--- src/rtl/endstop_pkg.sv ---
// endstop_pkg: shared homing FSM states and trigger-event record layout
package endstop_pkg;
  typedef enum logic [1:0] {IDLE, WAIT_CLOCK, SAMPLE} home_st_e;
  localparam int CHAN_W = 4;
  typedef struct packed {
    logic [CHAN_W-1:0] chan;
    logic [31:0]       tstamp;
    logic              pin;
  } evt_t;
  localparam int EVT_W = $bits(evt_t);
endpackage

--- src/rtl/endstop_evt_fifo.sv ---
// endstop_evt_fifo: synchronous trigger-event FIFO with full/empty flags
module endstop_evt_fifo
  import endstop_pkg::*;
#(
  parameter int DEPTH = 8,
  parameter int W = EVT_W
) (
  input  logic         clk,
  input  logic         rst_n,
  input  logic         push,
  input  logic [W-1:0] din,
  input  logic         pop,
  output logic [W-1:0] dout,
  output logic         full,
  output logic         empty
);
  localparam int AW = $clog2(DEPTH);
  logic [W-1:0] mem [DEPTH];
  logic [AW:0] wp, rp;
  logic wr;
  assign empty = wp == rp;
  assign full = wp == {~rp[AW], rp[AW-1:0]};
  assign wr = push && (!full || pop);
  assign dout = mem[rp[AW-1:0]];
  // pointers; a full FIFO still accepts a push when the head leaves in the same cycle
  always_ff @(posedge clk or negedge rst_n)
    if (!rst_n) begin
      wp <= '0;
      rp <= '0;
    end else begin
      wp <= wp + (AW+1)'(wr);
      rp <= rp + (AW+1)'(pop && !empty);
    end
  // storage needs no reset: only slots between the pointers are ever visible
  always_ff @(posedge clk)
    if (wr) mem[wp[AW-1:0]] <= din;
endmodule

--- src/rtl/endstop_homing.sv ---
// endstop_homing: per-channel endstop homing FSMs, stepper stop requests and trigger event queue
module endstop_homing
  import endstop_pkg::*;
#(
  parameter int NENDSTOP = 8,
  parameter int NSTEPDIR = 6,
  parameter int SAMPLE_BITS = 24,
  parameter int EVT_DEPTH = 8
) (
  input  logic                        clk,
  input  logic                        rst_n,
  input  logic [31:0]                 systime,
  input  logic [NENDSTOP-1:0]         endstop_in,
  input  logic                        cfg_wr,
  input  logic [$clog2(NENDSTOP)-1:0] cfg_chan,
  input  logic [NSTEPDIR-1:0]         cfg_mask,
  input  logic                        home_wr,
  input  logic [31:0]                 home_time,
  input  logic [SAMPLE_BITS-1:0]      home_samples,
  input  logic [SAMPLE_BITS-1:0]      home_rest,
  input  logic                        home_pin,
  input  logic                        shutdown,
  output logic [NENDSTOP-1:0]         homing,
  output logic [NENDSTOP-1:0]         endstop,
  output logic [NSTEPDIR-1:0]         step_reset,
  output logic                        evt_valid,
  input  logic                        evt_ready,
  output logic [$clog2(NENDSTOP)-1:0] evt_chan,
  output logic [31:0]                 evt_time,
  output logic                        evt_pin,
  output logic                        evt_overflow
);
  localparam int CW = $clog2(NENDSTOP);
  logic [NENDSTOP-1:0] sync1, trig, pending, cap_pin;
  logic [NSTEPDIR-1:0] smap [NENDSTOP];
  logic [31:0] cap_time [NENDSTOP];
  logic [NSTEPDIR-1:0] sr_n;
  logic [CW-1:0] sel;
  logic any, push, pop, full, empty;
  evt_t din, head;
  // two-flop synchroniser for the raw pins
  always_ff @(posedge clk or negedge rst_n)
    if (!rst_n) {endstop, sync1} <= '0;
    else {endstop, sync1} <= {sync1, endstop_in};
  for (genvar i = 0; i < NENDSTOP; i++) begin : g_ch
    home_st_e st, st_n;
    logic [SAMPLE_BITS-1:0] cnt, cnt_n, rest, rest_n, smp, rld;
    logic [31:0] ht, ct;
    logic pin, cp, t, arm;
    assign arm = home_wr && !shutdown && cfg_chan == CW'(i);
    assign homing[i] = st != IDLE;
    assign trig[i] = t;
    assign cap_time[i] = ct;
    assign cap_pin[i] = cp;
    // state and sample counters
    always_ff @(posedge clk or negedge rst_n)
      if (!rst_n) begin
        st <= IDLE;
        cnt <= '0;
        rest <= '0;
      end else begin
        st <= st_n;
        cnt <= cnt_n;
        rest <= rest_n;
      end
    // armed parameters and trigger capture
    always_ff @(posedge clk or negedge rst_n)
      if (!rst_n) begin
        smp <= '0;
        rld <= '0;
        ht <= '0;
        pin <= 1'b0;
        ct <= '0;
        cp <= 1'b0;
      end else begin
        if (arm) begin
          smp <= home_samples;
          rld <= home_rest;
          ht <= home_time;
          pin <= home_pin;
        end
        if (t) begin
          ct <= systime;
          cp <= endstop[i];
        end
      end
    // shutdown beats arming, arming beats sampling; start time compared wrap-safe
    always_comb begin
      st_n = st;
      cnt_n = cnt;
      rest_n = rest;
      t = 1'b0;
      if (shutdown) st_n = IDLE;
      else if (arm) st_n = home_samples == '0 ? IDLE : WAIT_CLOCK;
      else if (st == WAIT_CLOCK && $signed(systime - ht) >= 0) begin
        st_n = SAMPLE;
        cnt_n = smp;
        rest_n = '0;
      end else if (st == SAMPLE && rest != '0) rest_n = rest - SAMPLE_BITS'(1);
      else if (st == SAMPLE) begin
        rest_n = rld;
        if (endstop[i] != pin) cnt_n = smp;
        else if (cnt == SAMPLE_BITS'(1)) begin
          t = 1'b1;
          st_n = IDLE;
        end else cnt_n = cnt - SAMPLE_BITS'(1);
      end
    end
  end
  // union of the maps of every channel triggering this cycle
  always_comb begin
    sr_n = '0;
    for (int k = 0; k < NENDSTOP; k++) if (trig[k]) sr_n |= smap[k];
  end
  // stepper maps and one-cycle stop request; map reads above see the pre-write value
  always_ff @(posedge clk or negedge rst_n)
    if (!rst_n) begin
      step_reset <= '0;
      for (int k = 0; k < NENDSTOP; k++) smap[k] <= '0;
    end else begin
      step_reset <= shutdown ? '1 : sr_n;
      if (cfg_wr) smap[cfg_chan] <= cfg_mask;
    end
  // lowest pending channel wins the single push slot
  always_comb begin
    sel = '0;
    any = 1'b0;
    for (int k = NENDSTOP - 1; k >= 0; k--)
      if (pending[k]) begin
        sel = CW'(k);
        any = 1'b1;
      end
  end
  assign push = any && !shutdown;
  assign pop = evt_ready && !empty;
  assign din = '{chan: CHAN_W'(sel), tstamp: cap_time[sel], pin: cap_pin[sel]};
  // pending set on trigger, cleared on push (even when dropped); drops are sticky
  always_ff @(posedge clk or negedge rst_n)
    if (!rst_n) begin
      pending <= '0;
      evt_overflow <= 1'b0;
    end else begin
      pending <= shutdown ? '0 : (pending & ~(push ? NENDSTOP'(1) << sel : '0)) | trig;
      if (push && full && !pop) evt_overflow <= 1'b1;
    end
  endstop_evt_fifo #(.DEPTH(EVT_DEPTH), .W(EVT_W)) u_fifo (
    .clk(clk),
    .rst_n(rst_n),
    .push(push),
    .din(din),
    .pop(pop),
    .dout(head),
    .full(full),
    .empty(empty)
  );
  assign evt_valid = !empty;
  assign evt_chan = CW'(head.chan);
  assign evt_time = head.tstamp;
  assign evt_pin = head.pin;
endmodule

--- config.mk ---
export PLATFORM = asap7
export DESIGN_NAME = endstop_homing
export DESIGN_NICKNAME = d
export VERILOG_FILES = /design/src/rtl/endstop_pkg.sv /design/src/rtl/endstop_evt_fifo.sv /design/src/rtl/endstop_homing.sv
export SDC_FILE = /design/constraint.sdc
export NUM_CORES = 2
export LEC_CHECK = 0
export BUFFER_PORTS_ARGS = -buffer_cell BUFx2_ASAP7_75t_R
export CAP_MARGIN = 10
export CORE_ASPECT_RATIO = 0.8
export CORE_MARGIN = 1.5
export CORE_UTILIZATION = 67
export CORNER = BC
export CTS_CLUSTER_DIAMETER = 20
export DETAILED_ROUTE_END_ITERATION = 6
export GPL_ROUTABILITY_DRIVEN = 0
export PLACE_DENSITY = 0.95
export SYNTH_ARGS = -nofsm -noshare
export SYNTH_HDL_FRONTEND = slang
export SYNTH_SLANG_ARGS = --single-unit
--- constraint.sdc ---
# times in ps, capacitances in fF
create_clock -name clk -period 535 [get_ports clk]
set_input_delay 80.25 -clock clk [delete_from_list [all_inputs] [get_ports clk]]
set_output_delay 80.25 -clock clk [all_outputs]
set_load 3 [all_outputs]
# Yosys cells after proc, flatten, opt, wreduce, memory -nomap -nowiden
# Memories as Yosys holds them, arrays and structs flattened.
# Cells that the tools add are included.
# W data, S select, Z words.
# word_totals
ff_bits,1399
ram_bits,288
inputBits,136
out_inout_bits,60
elab_cells,547
mem_count,1
# op_classes
add_sub_neg,26
order_cmp,12
n_eq_ne,73
shift,1
mux,214
bitwise_logic,22
reduce_logical,111
# memory_table
memory,depth,width,rd,rd_clocked_by_memory_dff,wr,line,text
u_fifo.mem,8,36,1,0,1,endstop_evt_fifo.sv:18,logic [W-1:0] mem [DEPTH];
# op_table
operator,count
$mux W24,64
$sub A24 B1 Y24 const B,16
$ge A32 B1 Y1 const B,8
$sub A32 B32 Y32,8
$eq A24 B1 Y1 const B,8
$reduce_bool A24 Y1,8
$mux W2,56
$bmux W32 S3,1
$mux W1,68
$mux W32,2
$ne A4 B4 Y1 const B,16
$reduce_bool A4 Y1,16
$mux W6,10
$bwmux W48,1
$or A6 B6 Y6,7
$reduce_and A5 Y1,8
$logic_and A1 B1 Y1,32
$reduce_and A4 Y1,8
$reduce_bool A2 Y1,16
$logic_not A24 Y1,1
$mux W3,8
$ne A3 B3 Y1 const B,8
$reduce_and A3 Y1,8
$reduce_bool A3 Y1,8
other kinds (24),73

# Logic depth before layout (Yosys ltp)
# depth
depth_word,24
mapped_depth,15
ltp_nobuf,10

# Cells and area by module
# From an unflattened synthesis, not the netlist that was laid out.
# hier_totals
cells_unflattened,9535
area_unflattened_um2,1351.901
# by_module_without_submodules
module,n_inst,cells_each,area_per_inst_um2,seq_area_each_um2
endstop_homing,1,7814,1132.399,527.300
endstop_evt_fifo,1,1721,219.502,89.346

# Worst setup path before layout
# No wires, ideal clock.
# synth_path
kind,input to register
from,in systime[21]
to,reg g_ch[0].cnt[18]
setup_ps,15.5
t_arrival_ps,359.3
t_required_ps,519.5
slack_ps,160.2
cell_stages,13
path_buffers,4
cell_sequence,BUFx3 BUFx3 XOR2x2 OA211x2 OA211x2 OR4x1 AOI21x1 NOR3x1 OR3x1 OA21x2 BUFx6f BUFx4f OAI22x1
# synth_via
elab_chain_cells,5
elab_cells_between_ends,8
classes_between,add/sub: 1; order compare: 1; eq/ne: 2; mux: 1; reduce/logical: 3
# synth_lines
element,line,text
"start, declared",endstop_homing.sv:12,"input logic [31:0] systime,"
$sub A32 B32 Y32 *,endstop_homing.sv:95,else if (st == WAIT_CLOCK && $signed(systime - ht) >= 0) begin
$ge A32 B1 Y1 *,endstop_homing.sv:95,
$logic_and A1 B1 Y1 *,endstop_homing.sv:95,
"$ne A3 B3 Y1 (no source line), or another cell as far along",--,
$reduce_and A5 Y1 (no source line),--,
"end signal, assigned",endstop_homing.sv:63,cnt <= cnt_n;
"end, declared",endstop_homing.sv:47,"logic [SAMPLE_BITS-1:0] cnt, cnt_n, rest, rest_n, smp, rld;"
# Mark *: on every way between the ends. The rest lies on a longest branch, timed or not.
# A chain may end at the register's enable or synchronous reset.

# Worst setup path in the final report
# layout_path
from,reg u_fifo.rp[1]
to,out evt_pin
# layout_via
elab_chain_cells,1
# layout_lines
element,line,text
"start, declared",endstop_evt_fifo.sv:19,"logic [AW:0] wp, rp;"
"start signal, assigned",endstop_evt_fifo.sv:32,rp <= rp + (AW+1)'(pop && !empty);
$mem_v2 Z8 W36,--,
"end, declared",endstop_homing.sv:30,"output logic evt_pin,"
# No other way between the ends.

==> reports/qor.yml <==
hold_viol_final: 0
rows: 146
critPathCaptureType: "output pin"
r2r_slack_ps: 94
drive_gt1_share_pct: 19.71
ys_seq_elements: 1687
m2Wirelength_um: 8100
ioPinCount: 196
detailed_place_hpwl_um: 19940
cts_max_path_buffers: 3
grt.total_usage_pct: 15.91
crit_path_max_fanout: 146
async_flop_share_pct: 82.93
finalSetupViolations: 14
grt_pass1_vias: 83010
antennaDiodeCount: 0
grt_pass1_wl_um: 46010
viasPerCell: 8.673
start_util_pct: 67.26
outcome: "complete, but fails checks"
drt_iter0_drc: 3512
rr_worst_depth: 11
period_share_pct: 106.5
worstReg2RegEnd: "g_ch[3].ct[8]"
seq_area_frac_synth_pct: 46.89
maxSlewViolCount: 107
syn_area_um2: 1310
clk_latency_ps: 88
dieHeight_um: 42.55
area_growth_pct: 7.198
final_common_cell: "AO21x1"
relSlewSlack_pct: -56.42
start_kind: "register"
dieWidth_um: 52.44
cap_violations: 0
critical_path_class: "register to output pin"
max_freq_ghz: 1.755
ys_types: 50
m4_length_um: 5755
min_delay_path_depth: 3
layout_min_cycle_time_ps: 569.7
root_buffer: "BUFx16f"
holdWs_ps: 16.35
ant_nets: 0
vdd_drop_max_v: 0.008634
drc: 0
die-area_um2: 2231
syn_inst: 9208
avgSynthCellArea_um2: 0.1423
synthFlopType: "DFFASRHQNx1"
worst_pin_slew_ps: 500.6
routed_wl_um: 30440
skew_ps: 16.37
grt_max_degree: 147
power.density_nw_per_um2: 11780
dp_cells: 10610
m3_length_um: 15430
num_vias: 93490
pre_cts_ws_ps: 59.63
critPathBufInv: 2
core-area_um2: 1948
grt_overflow: 0
cts_buffers: 80
drt_pass1_iterations: 5
cts_sinks: 1687
nNetsFinal: 10480
critPathMaxStageDelay_ps: 114
final_cell_mix: "1452 x AO21x1, 1399 x DFFASRHQNx1, 1399 x TIEHIx1"
rsz0062_at_grt: "false"
port_buffers: 195
p_leak_nw: 734.3
worstPathArrival_ps: 489
hold_path_class: "input port to register"
crit_chain: "BUFx6f -> OA211x2 -> OR3x1 -> OA21x2 -> BUFx2"
violations: "max-slew violations, negative setup slack"
crit_required_ps: 455
cts_tree: "done"
stdcell_count: 10780
yosysWarnings: 1
top_layer: "M7"
clk_pin_slew_ps: 16
ctsHtreeMaxLevel: 3
regToRegStartpoint: "g_ch[3].rest[0]"
timing.final.ws_setup_ps: -34.66
detail_route.wl_per_cell_um: 2.824
hp-start: "endstop_in[7]"
cp_top_family: "compound AO/OA/AOI/OAI gates"
holdPathEnd: "sync1[7]"
crit_slowest_cell: "OA211x2"
==> registers in the layout (all words and copies together) (netlist names), 16 cells and up <==
name / cells
g_ch.cnt: 192
g_ch.st: 16
u_fifo.mem: 288
g_ch.rest: 192
g_ch.ct: 256
g_ch.smp: 192
g_ch.rld: 192
smap: 48
g_ch.ht: 256
==> where the power goes <==
part / leakage (nW) / internal, mW / switching, mW
Clock: 43.3 / 2.28 / 1.69
Sequential: 203 / 5.91 / 1.31
Combinational: 488 / 2.76 / 2.59
==> layer usage <==
layer / GRT usage [%] / vias to the layer above
M1: - / 32360
M2: 36.14 / 50340
M3: 33.45 / 9933
M4: 4.963 / 795
M5: 3.520 / 48
M6: 0.06363 / 6
M7: 0.08189 / -
==> worst max path at each step <==
stage / slack [ps] / depth (start not counted) / from / endpoint
2_1_floorplan: 160 / 13 / systime[21] / g_ch[0].cnt[18]
4_1_cts: 92 / 5 / u_fifo.rp[0] / evt_chan[0]
3_5_place_dp: 60 / 11 / systime[9] / g_ch[3].cnt[0]
5_1_grt: 79 / 5 / u_fifo.rp[1] / evt_pin
6_report: -35 / 5 / u_fifo.rp[1] / evt_pin
3_3_place_gp: 65 / 11 / systime[9] / g_ch[3].cnt[0]
==> logic make-up after synthesis <==
logic type,after synthesis,synth area share (%)
xor gates and xnor gates,159,1.948
DFF,1687,46.89
buffers and inverters,1256,5.870
AOI/OAI and AO/OA,2995,23.80
and+or+nand+nor,3083,21.21
adders and majority gates,27,0.2704
other,1,0.003339
==> worst min-delay path, stage by stage <==
cell   delay (ps)
BUFx2          11
BUFx2          12
BUFx2          13
==> Yosys cell counts, drive strengths merged (12+ instances only) <==
cell type | count | share of area (%)
AND2 | 370 | 2.5
AND3 | 234 | 1.6
AND4 | 144 | 1.1
AND5 | 62 | 0.65
AO21 | 1453 | 9.7
AO211 | 14 | 0.25
AO22 | 104 | 1.0
AO221 | 43 | 0.48
AO32 | 140 | 1.2
AOI21 | 107 | 0.95
AOI211 | 14 | 0.19
AOI22 | 33 | 0.37
BUF | 681 | 3.9
DFFASRHQN | 1399 | 40
DFFHQN | 288 | 6.4
INV | 575 | 1.9
MAJ | 27 | 0.27
NAND2 | 751 | 5.0
NOR2 | 1162 | 7.8
OA21 | 477 | 3.7
OA211 | 331 | 2.9
OA22 | 13 | 0.14
OAI21 | 121 | 1.1
OAI22 | 128 | 1.4
OR2 | 122 | 0.81
OR3 | 176 | 1.2
OR4 | 30 | 0.23
OR5 | 12 | 0.11
XNOR2 | 76 | 0.93
XOR2 | 83 | 1.0
==> cell type report <==
type | instances | area [um^2]
fill | 7726 | 543.4
clock buffer | 118 | 40.49
timing repair buffer | 340 | 29.55
clock inverter | 31 | 3.018
tap | 366 | 10.67
sequential | 1687 | 614.3
tie | 1399 | 61.19
inverter | 575 | 25.18
multi-input combinational | 6264 | 619.9
==> through the flow <==
step	area [um^2]	util, %	setup TNS [ps]	power, mW
after floorplan	1371	-	0	11.68
after global placement	1359	69.78	0	12.31
after detailed placement	1359	69.80	0	12.47
after CTS	1404	72.10	0	16.36
after global routing	1404	72.10	0	16.83
final	1404	72.10	-343.7	16.54
==> what timing repair did <==
item / CTS / global route
endpoints found under the hold margin: 27 / 0
setup endpoints to repair: 0 / 0
setup buffers: 0 / 0
hold buffers: 19 / 0
gates resized for setup: 0 / 0
Note: power is estimated with default switching activity, not from simulation.
